[config.mk]
export PLATFORM = ihp-sg13g2
export DESIGN_NAME = byte_sub_shift_row
export DESIGN_NICKNAME = d
export VERILOG_FILES = /design/src/rtl/aes_pkg.sv /design/src/rtl/aes_sbox.sv /design/src/rtl/byte_sub_shift_row.sv
export SDC_FILE = /design/constraint.sdc
export NUM_CORES = 1
export LEC_CHECK = 0
export ABC_AREA = 1
export ABC_CLOCK_PERIOD_IN_PS = 2500
export BUFFER_PORTS_ARGS = -buffer_cell sg13g2_buf_2
export CAP_MARGIN = 20
export CORE_ASPECT_RATIO = 0.7
export CORE_MARGIN = 20
export CORE_UTILIZATION = 36
export CTS_BUF_LIST = sg13g2_buf_8
export CTS_CLUSTER_SIZE = 5
export DETAILED_ROUTE_END_ITERATION = 16
export HOLD_SLACK_MARGIN = 0.1
export SYNTH_ARGS = -nofsm -noshare
export SYNTH_HDL_FRONTEND = slang
export SYNTH_HIERARCHICAL = 1
export SYNTH_SLANG_ARGS = --single-unit
[constraint.sdc]
create_clock -name ap_clk -period 2.5 [get_ports ap_clk]
set_input_delay 0.5 -clock ap_clk [delete_from_list [all_inputs] [get_ports ap_clk]]
set_output_delay 0.5 -clock ap_clk [all_outputs]
set_load 0.02 [all_outputs]
[src/rtl/aes_pkg.sv]
// Shared AES-128 definitions: statemt geometry and widths, the S-box table,
// the round-stage FSM states and the ShiftRows source mapping.
package aes_pkg;

    localparam int NB     = 4;
    localparam int ADDR_W = 5;
    localparam int DATA_W = 32;

    typedef enum logic [2:0] {
        ST_IDLE,
        ST_READ,
        ST_READ_LAST,
        ST_WRITE,
        ST_DONE
    } state_t;

    localparam logic [7:0] SBOX [0:255] = '{
        8'h63, 8'h7c, 8'h77, 8'h7b, 8'hf2, 8'h6b, 8'h6f, 8'hc5, 8'h30, 8'h01, 8'h67, 8'h2b, 8'hfe, 8'hd7, 8'hab, 8'h76,
        8'hca, 8'h82, 8'hc9, 8'h7d, 8'hfa, 8'h59, 8'h47, 8'hf0, 8'had, 8'hd4, 8'ha2, 8'haf, 8'h9c, 8'ha4, 8'h72, 8'hc0,
        8'hb7, 8'hfd, 8'h93, 8'h26, 8'h36, 8'h3f, 8'hf7, 8'hcc, 8'h34, 8'ha5, 8'he5, 8'hf1, 8'h71, 8'hd8, 8'h31, 8'h15,
        8'h04, 8'hc7, 8'h23, 8'hc3, 8'h18, 8'h96, 8'h05, 8'h9a, 8'h07, 8'h12, 8'h80, 8'he2, 8'heb, 8'h27, 8'hb2, 8'h75,
        8'h09, 8'h83, 8'h2c, 8'h1a, 8'h1b, 8'h6e, 8'h5a, 8'ha0, 8'h52, 8'h3b, 8'hd6, 8'hb3, 8'h29, 8'he3, 8'h2f, 8'h84,
        8'h53, 8'hd1, 8'h00, 8'hed, 8'h20, 8'hfc, 8'hb1, 8'h5b, 8'h6a, 8'hcb, 8'hbe, 8'h39, 8'h4a, 8'h4c, 8'h58, 8'hcf,
        8'hd0, 8'hef, 8'haa, 8'hfb, 8'h43, 8'h4d, 8'h33, 8'h85, 8'h45, 8'hf9, 8'h02, 8'h7f, 8'h50, 8'h3c, 8'h9f, 8'ha8,
        8'h51, 8'ha3, 8'h40, 8'h8f, 8'h92, 8'h9d, 8'h38, 8'hf5, 8'hbc, 8'hb6, 8'hda, 8'h21, 8'h10, 8'hff, 8'hf3, 8'hd2,
        8'hcd, 8'h0c, 8'h13, 8'hec, 8'h5f, 8'h97, 8'h44, 8'h17, 8'hc4, 8'ha7, 8'h7e, 8'h3d, 8'h64, 8'h5d, 8'h19, 8'h73,
        8'h60, 8'h81, 8'h4f, 8'hdc, 8'h22, 8'h2a, 8'h90, 8'h88, 8'h46, 8'hee, 8'hb8, 8'h14, 8'hde, 8'h5e, 8'h0b, 8'hdb,
        8'he0, 8'h32, 8'h3a, 8'h0a, 8'h49, 8'h06, 8'h24, 8'h5c, 8'hc2, 8'hd3, 8'hac, 8'h62, 8'h91, 8'h95, 8'he4, 8'h79,
        8'he7, 8'hc8, 8'h37, 8'h6d, 8'h8d, 8'hd5, 8'h4e, 8'ha9, 8'h6c, 8'h56, 8'hf4, 8'hea, 8'h65, 8'h7a, 8'hae, 8'h08,
        8'hba, 8'h78, 8'h25, 8'h2e, 8'h1c, 8'ha6, 8'hb4, 8'hc6, 8'he8, 8'hdd, 8'h74, 8'h1f, 8'h4b, 8'hbd, 8'h8b, 8'h8a,
        8'h70, 8'h3e, 8'hb5, 8'h66, 8'h48, 8'h03, 8'hf6, 8'h0e, 8'h61, 8'h35, 8'h57, 8'hb9, 8'h86, 8'hc1, 8'h1d, 8'h9e,
        8'he1, 8'hf8, 8'h98, 8'h11, 8'h69, 8'hd9, 8'h8e, 8'h94, 8'h9b, 8'h1e, 8'h87, 8'he9, 8'hce, 8'h55, 8'h28, 8'hdf,
        8'h8c, 8'ha1, 8'h89, 8'h0d, 8'hbf, 8'he6, 8'h42, 8'h68, 8'h41, 8'h99, 8'h2d, 8'h0f, 8'hb0, 8'h54, 8'hbb, 8'h16
    };

    // Byte that lands at address a after ShiftRows: row a[1:0] rotated left by its row index.
    function automatic logic [3:0] shift_src(input logic [3:0] a);
        logic [1:0] row;
        logic [1:0] col;
        row = a[1:0];
        col = a[3:2] + row;
        return {col, row};
    endfunction

endpackage

[src/rtl/aes_sbox.sv]
// Combinational AES S-box lookup of one byte.
module aes_sbox (
    input  logic [7:0] i_byte,
    output logic [7:0] o_byte
);
    import aes_pkg::*;

    assign o_byte = SBOX[i_byte];

endmodule

[src/rtl/byte_sub_shift_row.sv]
// AES SubBytes + ShiftRows applied in place to the 16-byte state in the shared
// statemt dual-port memory: two bytes read per cycle into a local buffer, then written back shifted.
module byte_sub_shift_row #(
    parameter int NB     = aes_pkg::NB,
    parameter int ADDR_W = aes_pkg::ADDR_W,
    parameter int DATA_W = aes_pkg::DATA_W
) (
    input  logic              ap_clk,
    input  logic              ap_rst,
    input  logic              ap_start,
    output logic              ap_done,
    output logic              ap_idle,
    output logic              ap_ready,
    output logic [ADDR_W-1:0] statemt_address0,
    output logic              statemt_ce0,
    output logic              statemt_we0,
    output logic [DATA_W-1:0] statemt_d0,
    input  logic [DATA_W-1:0] statemt_q0,
    output logic [ADDR_W-1:0] statemt_address1,
    output logic              statemt_ce1,
    output logic              statemt_we1,
    output logic [DATA_W-1:0] statemt_d1,
    input  logic [DATA_W-1:0] statemt_q1
);
    import aes_pkg::*;

    state_t     r_state;
    logic [2:0] r_k;
    logic [7:0] r_buf [NB*NB];

    logic [7:0] w_sub0;
    logic [7:0] w_sub1;
    logic       w_cap_en;
    logic [2:0] w_cap_pair;
    logic [3:0] w_pair_a0;
    logic [3:0] w_pair_a1;
    logic       w_unused_q;

    aes_sbox u_sbox0 (.i_byte(statemt_q0[7:0]), .o_byte(w_sub0));
    aes_sbox u_sbox1 (.i_byte(statemt_q1[7:0]), .o_byte(w_sub1));

    assign w_unused_q = ^{statemt_q0[DATA_W-1:8], statemt_q1[DATA_W-1:8]};

    // NOTE: state registers use non-blocking assignments so every flop samples pre-edge values.
    always_ff @(posedge ap_clk) begin
        if (ap_rst) begin
            r_state <= ST_IDLE;
            r_k     <= '0;
        end else begin
            unique case (r_state)
                ST_IDLE: begin
                    if (ap_start) begin
                        r_state <= ST_READ;
                        r_k     <= '0;
                    end
                end
                ST_READ: begin
                    r_k <= r_k + 3'd1;
                    if (r_k == 3'd7) r_state <= ST_READ_LAST;
                end
                ST_READ_LAST: begin
                    r_state <= ST_WRITE;
                    r_k     <= '0;
                end
                ST_WRITE: begin
                    r_k <= r_k + 3'd1;
                    if (r_k == 3'd7) r_state <= ST_DONE;
                end
                ST_DONE: r_state <= ST_IDLE;
                default: r_state <= ST_IDLE;
            endcase
        end
    end

    // Read data trails its address by one cycle; r_k has wrapped to 0 in READ_LAST, so k-1 selects pair 7.
    assign w_cap_en   = ((r_state == ST_READ) && (r_k != 3'd0)) || (r_state == ST_READ_LAST);
    assign w_cap_pair = r_k - 3'd1;

    // NOTE: the byte buffer has no reset; it is always fully refilled before being read.
    always_ff @(posedge ap_clk) begin
        if (w_cap_en) begin
            r_buf[{w_cap_pair, 1'b0}] <= w_sub0;
            r_buf[{w_cap_pair, 1'b1}] <= w_sub1;
        end
    end

    assign w_pair_a0 = {r_k, 1'b0};
    assign w_pair_a1 = {r_k, 1'b1};

    // NOTE: every output gets a default first so no path through the case infers a latch.
    always_comb begin
        ap_idle          = 1'b0;
        ap_done          = 1'b0;
        statemt_address0 = '0;
        statemt_address1 = '0;
        statemt_ce0      = 1'b0;
        statemt_ce1      = 1'b0;
        statemt_we0      = 1'b0;
        statemt_we1      = 1'b0;
        statemt_d0       = '0;
        statemt_d1       = '0;
        unique case (r_state)
            ST_IDLE: ap_idle = 1'b1;
            ST_READ: begin
                statemt_ce0      = 1'b1;
                statemt_ce1      = 1'b1;
                statemt_address0 = ADDR_W'(w_pair_a0);
                statemt_address1 = ADDR_W'(w_pair_a1);
            end
            ST_WRITE: begin
                statemt_ce0      = 1'b1;
                statemt_ce1      = 1'b1;
                statemt_we0      = 1'b1;
                statemt_we1      = 1'b1;
                statemt_address0 = ADDR_W'(w_pair_a0);
                statemt_address1 = ADDR_W'(w_pair_a1);
                statemt_d0       = DATA_W'(r_buf[shift_src(w_pair_a0)]);
                statemt_d1       = DATA_W'(r_buf[shift_src(w_pair_a1)]);
            end
            ST_DONE: ap_done = 1'b1;
            default: ;
        endcase
    end

    assign ap_ready = ap_done;

endmodule

==> results of run 1 <==
==> layout make-up <==
type / count / area (um^2) / area share
inverter: 109 / 664 / 0.0255
tie: 185 / 1340 / 0.0515
sequential: 134 / 6560 / 0.252
clock inverter: 6 / 32.7 / 0.00125
timing repair buffer: 270 / 2110 / 0.0810
multi-input combinational: 1719 / 14200 / 0.545
clock buffer: 49 / 1160 / 0.0443
==> sequential cells by signal, summed over array words and instances (netlist names) <==
signal,flops
r_k,3
r_buf,128
r_state,3
==> worst paths after layout <==
kind,start,to,slack [ns],cells past startpoint
worst max-delay path,r_k[1],statemt_d0[0],0.28,8
worst min-delay path,r_buf[8][4],r_buf[8][4],0.28,2
worst max register to register,r_state[0],r_buf[3][2],0.62,6
worst min register to register,r_buf[8][4],r_buf[8][4],0.28,2
==> cell families after synthesis <==
logic type             share of synthesized area
AND/OR/NAND/NOR                            0.486
buffers and inverters                      0.123
AO/OA/AOI/OAI                              0.110
flip-flops                                 0.277
XOR/XNOR                                 0.00367
other                                   0.000612
==> power by group <==
part	switching (mW)	internal, mW	total (mW)
Clock	0.720	1.44	2.16
Sequential	0.176	3.37	3.55
Combinational	1.61	0.753	2.36
Total	2.50	5.57	8.07
==> metrics by stage <==
stage / hold WS (ns) / cells / power (mW) / utilization / setup slack [ns]
after global placement: 0.275 / 2417 / 5.84 / 0.384 / 0.104
after detailed placement: 0.278 / 2417 / 5.86 / 0.384 / 0.113
final: 0.284 / 2472 / 8.07 / 0.402 / 0.278
after floorplan: 0.263 / 2357 / 5.27 / - / 0.785
after CTS: 0.286 / 2472 / 8.04 / 0.402 / 0.294
after global routing: 0.299 / 2472 / 8.49 / 0.402 / 0.123
==> tightest hold or removal path, delay by kind of cell, from the launching register on <==
family	cells	cell delay [ns]
flip-flops	1	0.17
AND/OR/NAND/NOR	2	0.08
==> layer usage <==
| metal | GRT usage | vias up | part of all wire |
|---|---|---|---|
| Metal5 | 0.00545 | - | 0.024 |
| Metal4 | 0.00135 | 124 | 0.063 |
| Metal3 | 0.186 | 868 | 0.51 |
| Metal2 | 0.198 | 6906 | 0.41 |
| Metal1 | - | 7425 | - |
==> Yosys cell counts <==
cell	instances
buf_8	19
tiehi	1
a21oi_1	177
nand2b_1	16
nand3_1	221
nand2_1	792
a22oi_1	7
inv_8	1
buf_2	58
nor3_1	21
dfrbpq_1	134
buf_1	106
nand4_1	51
nor2b_2	1
nor4_1	1
nand2_2	61
buf_16	4
nand3b_1	6
nor2_1	167
inv_4	5
and2_1	1
tielo	1
buf_4	23
inv_1	86
or2_1	1
xnor2_1	4
xor2_1	2
inv_2	17
nor2_2	38
o21ai_1	101
nor2b_1	51
==> impl_metrics.py, run 1 <==
metrics = {
    "global_route": {
        "antenna_found_initial": 0,
        "grt_pass1_wl_mm": 103,
        "grt_overflow_total": 0,
        "grt.total_usage": 0.0980,
        "grt_pass1_vias": 14900,
        "grt_max_degree": 17,
    },
    "finish": {
        "num-nets-final": 2535,
        "fin_area_mm2": 0.0261,
        "drive_above_1_share": 0.0955,
        "layout_commonest_cell": "nand2_1",
        "fill_cells": 4333,
        "final_cell_mix": "792 x nand2_1, 221 x nand3_1, 206 x buf_1",
        "syn_to_final_growth_pct": 10.0,
        "antennaDiodeCount": 0,
    },
    "drt": {
        "drt.antenna.violating_nets": 0,
        "drc": 0,
        "metal2Wirelength_mm": 27.5,
        "wl_metal4_mm": 4.26,
        "firstDrtPassIters": 5,
        "post_drt_wl_per_cell_um": 27.4,
        "wl_metal3_mm": 34.5,
        "wirelength_mm": 67.8,
        "num_vias": 15300,
        "first_iter_violations": 1222,
        "via_per_inst": 6.20,
    },
    "synthesis": {
        "ys_ff_latch": 134,
        "synth_top_cell_by_area": "dfrbpq_1",
        "yosysSeqAreaShare": 0.277,
        "synth_area_per_cell_um2": 10.9,
        "synth.distinct_cells": 31,
        "yosys_warnings": 5,
        "synthCells": 2174,
        "synth_top_area_frac": 0.277,
        "synth.area.top_cells": "dfrbpq_1 28%, nand2_1 24%, nand3_1 8.5%",
        "syn_area_mm2": 0.0237,
    },
    "cts": {
        "clock_path_buffers": 3,
        "post_cts.repair.setup_buffers": 0,
        "cts_root_buffer": "buf_8",
        "cts_resized": 0,
        "clk_pin_slew_ns": 0.03,
        "hold_buffers": 0,
        "cts_tree": "done",
        "ctsHtreeMaxLevel": 5,
        "numCtsBuffers": 49,
        "clock_sinks": 134,
        "clk_latency_ns": 0.31,
    },
    "worst_setup_path": {
        "worstPathCellList": "buf_2 > nand2_1 > buf_1 > nor2b_1 > nor3_1 > nand2_1 > nor2b_1 > buf_2",
        "crit_family": "simple AND/OR/NAND/NOR gates",
        "start_kind": "flop",
        "cp.arrival_ns": 1.72,
        "cp_max_fo": 8,
        "crit_slowest_cell": "dfrbpq_1",
        "worst_path_largest_cell_delay_ns": 0.31,
        "crit_type": "reg2out",
        "required_ns": 2.00,
        "endpoint_kind": "output pin",
        "path_buf_inv": 3,
    },
    "sta": {
        "tightestPinTransition_ns": 0.493,
        "slew_headroom": 0.803,
        "finClkSkew_ns": 0.00942,
        "finalHoldViolCount": 0,
        "drv_fanout": 1,
        "period_minus_slack_ns": 2.22,
        "setup_violations": 0,
        "rsz0062_at_grt": "false",
        "tns_ns": 0,
        "fmax_mhz": 450,
        "period_share": 0.889,
        "slew_violations": 0,
    },
    "floorplanning": {
        "fp.dieH_um": 255,
        "die_area_mm2": 0.0883,
        "tapCellCount": 0,
        "die_x_um": 347,
        "pin_count": 148,
        "placementRows": 56,
        "coreArea_mm2": 0.0648,
        "start_util": 0.366,
    },
    "status": {
        "status": "complete, but fails checks",
        "violations": "fanout limit",
    },
    "power_and_ir_drop": {
        "ir_worst_vdd_mv": 21.1,
        "power_density_mw_per_mm2": 310,
        "leakagePower_nw": 2500,
    },
    "min_path": {
        "min_path_type": "reg2reg",
    },
    "placement": {
        "gp_congestion": 0.601,
        "buffer_ports.inserted": 48,
        "hpwl_mm": 55.0,
        "post_dp_cell_area_mm2": 0.0249,
    },
    "flow_run": {
        "maxCapViolCount": 0,
    },
}
Note: power is estimated with default switching activity, not from simulation.
==> run 2: changes to the inputs <==
--- a/config.mk
+++ b/config.mk
@@ -5,7 +5,6 @@
 export SDC_FILE = /design/constraint.sdc
 export NUM_CORES = 1
 export LEC_CHECK = 0
-export ABC_AREA = 1
 export ABC_CLOCK_PERIOD_IN_PS = 2500
 export BUFFER_PORTS_ARGS = -buffer_cell sg13g2_buf_2
 export CAP_MARGIN = 20
@@ -16,7 +15,7 @@
 export CTS_CLUSTER_SIZE = 5
 export DETAILED_ROUTE_END_ITERATION = 16
 export HOLD_SLACK_MARGIN = 0.1
+export PLACE_DENSITY = 0.56
 export SYNTH_ARGS = -nofsm -noshare
 export SYNTH_HDL_FRONTEND = slang
-export SYNTH_HIERARCHICAL = 1
 export SYNTH_SLANG_ARGS = --single-unit
==> run 2 against run 1 <==
The run still ends with fanout limit unresolved. Critical path depth is 1 lower. Register-to-register slack hardly changed. Wire length is 5.7% higher. Core utilization is 1.8 points lower. Clock skew is 0.0038 ns lower. Sequential share of layout area is 0.68 points lower. Clock-buffer cell count stayed put. Global-route usage is 0.057 points lower. Sequential power is 9.3% lower. Largest cell class unchanged. Largest power group unchanged.
==> impl_metrics.py, run 2 <==
metrics = {
    "worst_setup_path": {
        "crit_type": "reg2out",
        "endpoint_kind": "output pin",
        "cp.arrival_ns": 1.73,
        "cp_max_fo": 8,
        "start_kind": "flop",
        "required_ns": 2.00,
    },
    "finish": {
        "drive_above_1_share": 0.0836,
        "fin_cells": 2212,
        "largest_reg_flops": 128,
        "top_regs": "r_buf (128), r_k (3), r_state (3)",
        "syn_to_final_growth_pct": 4.72,
        "top_register": "r_buf",
        "antennaDiodeCount": 0,
        "num-nets-final": 2275,
        "layout_commonest_cell": "o21ai_1",
        "fill_cells": 4617,
        "final_cell_mix": "292 x o21ai_1, 281 x buf_1, 231 x nand2_1",
    },
    "synthesis": {
        "synth_simple_gate_area_frac": 0.237,
        "synth_flop_cell": "dfrbpq_1",
        "yosysMostFrequentCell": "o21ai_1",
        "synth.distinct_cells": 40,
        "synth_compound_area_frac": 0.253,
        "synth_top_area_frac": 0.257,
        "synth_top_cell_by_area": "dfrbpq_1",
        "synth.area.top_cells": "dfrbpq_1 26%, o21ai_1 10%, nand2_1 6.6%",
        "synthXorXnorAreaFrac": 0.00567,
        "syn_area_mm2": 0.0256,
        "synth_mux_area_frac": 0.0728,
        "synth_area_per_cell_um2": 13.2,
        "yosysSeqAreaShare": 0.257,
        "synthCells": 1937,
        "synth_comb_area_leader": "compound AO/OA/AOI/OAI gates",
        "yosys_warnings": 1,
        "ys_ff_latch": 134,
        "synth_common_cells": "292 x o21ai_1, 231 x nand2_1, 166 x a21oi_1, 134 x dfrbpq_1, 128 x nor2_1",
    },
    "drt": {
        "via_per_inst": 6.91,
        "wl_metal3_mm": 36.3,
        "wl_metal4_mm": 4.48,
        "firstDrtPassIters": 5,
        "drt.antenna.violating_nets": 0,
        "drc": 0,
        "wirelength_mm": 71.7,
        "num_vias": 15300,
        "metal2Wirelength_mm": 30.3,
        "post_drt_wl_per_cell_um": 32.4,
        "first_iter_violations": 1156,
    },
    "power_and_ir_drop": {
        "power_density_mw_per_mm2": 253,
        "power.total_mw": 6.79,
        "leakagePower_nw": 2790,
        "ir_worst_vdd_mv": 9.86,
    },
    "global_route": {
        "grt_pass1_vias": 15300,
        "antenna_found_initial": 0,
        "use_metal2": 0.204,
        "grt_pass1_wl_mm": 108,
        "grt.total_usage": 0.0974,
        "grt_max_degree": 17,
        "gr-usage-metal4": 0.00333,
        "gr-usage-metal3": 0.183,
        "busiest_layer": "Metal2",
        "grt_overflow_total": 0,
    },
    "placement": {
        "hpwl_mm": 56.7,
        "preCtsSetupSlack_ns": 0.150,
        "buffer_ports.inserted": 48,
        "place_inst": 2157,
        "gp_congestion": 0.581,
    },
    "sta": {
        "drv_fanout": 1,
        "finalHoldViolCount": 0,
        "slew_violations": 0,
        "finClkSkew_ns": 0.00561,
        "slew_headroom": 0.783,
        "fmax_mhz": 449,
        "period_minus_slack_ns": 2.23,
        "setup_violations": 0,
        "tns_ns": 0,
        "rsz0062_at_grt": "false",
        "whs_ns": 0.281,
        "period_share": 0.892,
        "layout_setup_ws_ns": 0.270,
        "tightestPinTransition_ns": 0.545,
    },
    "min_path": {
        "min_path_type": "reg2reg",
    },
    "cts": {
        "post_cts.repair.setup_buffers": 0,
        "clock_sinks": 134,
        "hold_buffers": 0,
        "clk_pin_slew_ns": 0.02,
        "cts_root_buffer": "buf_8",
        "ctsHtreeMaxLevel": 5,
        "cts_resized": 0,
        "numCtsBuffers": 49,
        "clk_latency_ns": 0.31,
        "clock_path_buffers": 3,
        "cts_tree": "done",
    },
    "status": {
        "violations": "fanout limit",
        "status": "complete, but fails checks",
    },
    "floorplanning": {
        "die_x_um": 359,
        "tapCellCount": 0,
        "die_area_mm2": 0.0944,
        "placementRows": 58,
        "pin_count": 148,
        "coreArea_mm2": 0.0698,
        "start_util": 0.367,
        "fp.dieH_um": 263,
    },
    "flow_run": {
        "maxCapViolCount": 0,
    },
}
run 2: final timing paths:
| check | startpoint | end | slack [ns] | depth (start not counted) |
|---|---|---|---|---|
| max | r_k[0] | statemt_d1[1] | 0.27 | 7 |
| min | r_buf[10][5] | r_buf[10][5] | 0.28 | 2 |
| max reg2reg | r_state[1] | r_buf[13][6] | 0.61 | 5 |
| min reg2reg | r_buf[10][5] | r_buf[10][5] | 0.28 | 2 |
run 2: power breakdown:
part,switching [mW],internal (mW)
Combinational,0.911,0.507
Sequential,0.0981,3.12
Clock,0.713,1.44
Total,1.72,5.06
run 2: cell type report:
| type | instances | area [um^2] | area share |
|---|---|---|---|
| repair buffers | 381 | 2990 | 0.111 |
| flip-flops and latches | 134 | 6560 | 0.245 |
| clock inverters | 6 | 32.7 | 0.00122 |
| clock buffers | 49 | 1160 | 0.0431 |
| tie cells | 185 | 1340 | 0.0501 |
| multi-input cells | 1431 | 14500 | 0.543 |
| inverters | 26 | 167 | 0.00623 |
run 2: cell families (layout without fill, tap and decap cells):
group / Yosys count / in the layout
and+or+nand+nor: 708 / 708
AOI/OAI and AO/OA: 639 / 639
buffers and inverters: 370 / 462
DFF: 134 / 134
muxes: 74 / 74
xor gates and xnor gates: 10 / 10
other: 2 / 185
run 2: critical path: stages (launching register included):
cell	delay, ns
dfrbpq_1	0.23
buf_1	0.23
buf_1	0.34
buf_1	0.20
mux4_1	0.12
nand2_1	0.07
a21oi_1	0.10
buf_2	0.12
run 2: through the flow:
stage | cell area, um^2 | utilization
after global placement | 25600 | 0.367
after floorplan | 26900 | -
after detailed placement | 25600 | 0.367
after global routing | 26800 | 0.384
after CTS | 26800 | 0.384
final | 26800 | 0.384
run 2: layer usage:
layer,vias to the layer above,part of all wire
Metal4,60,0.062
Metal2,7194,0.42
Metal3,799,0.51
Metal1,7238,-
Metal5,-,0.0089
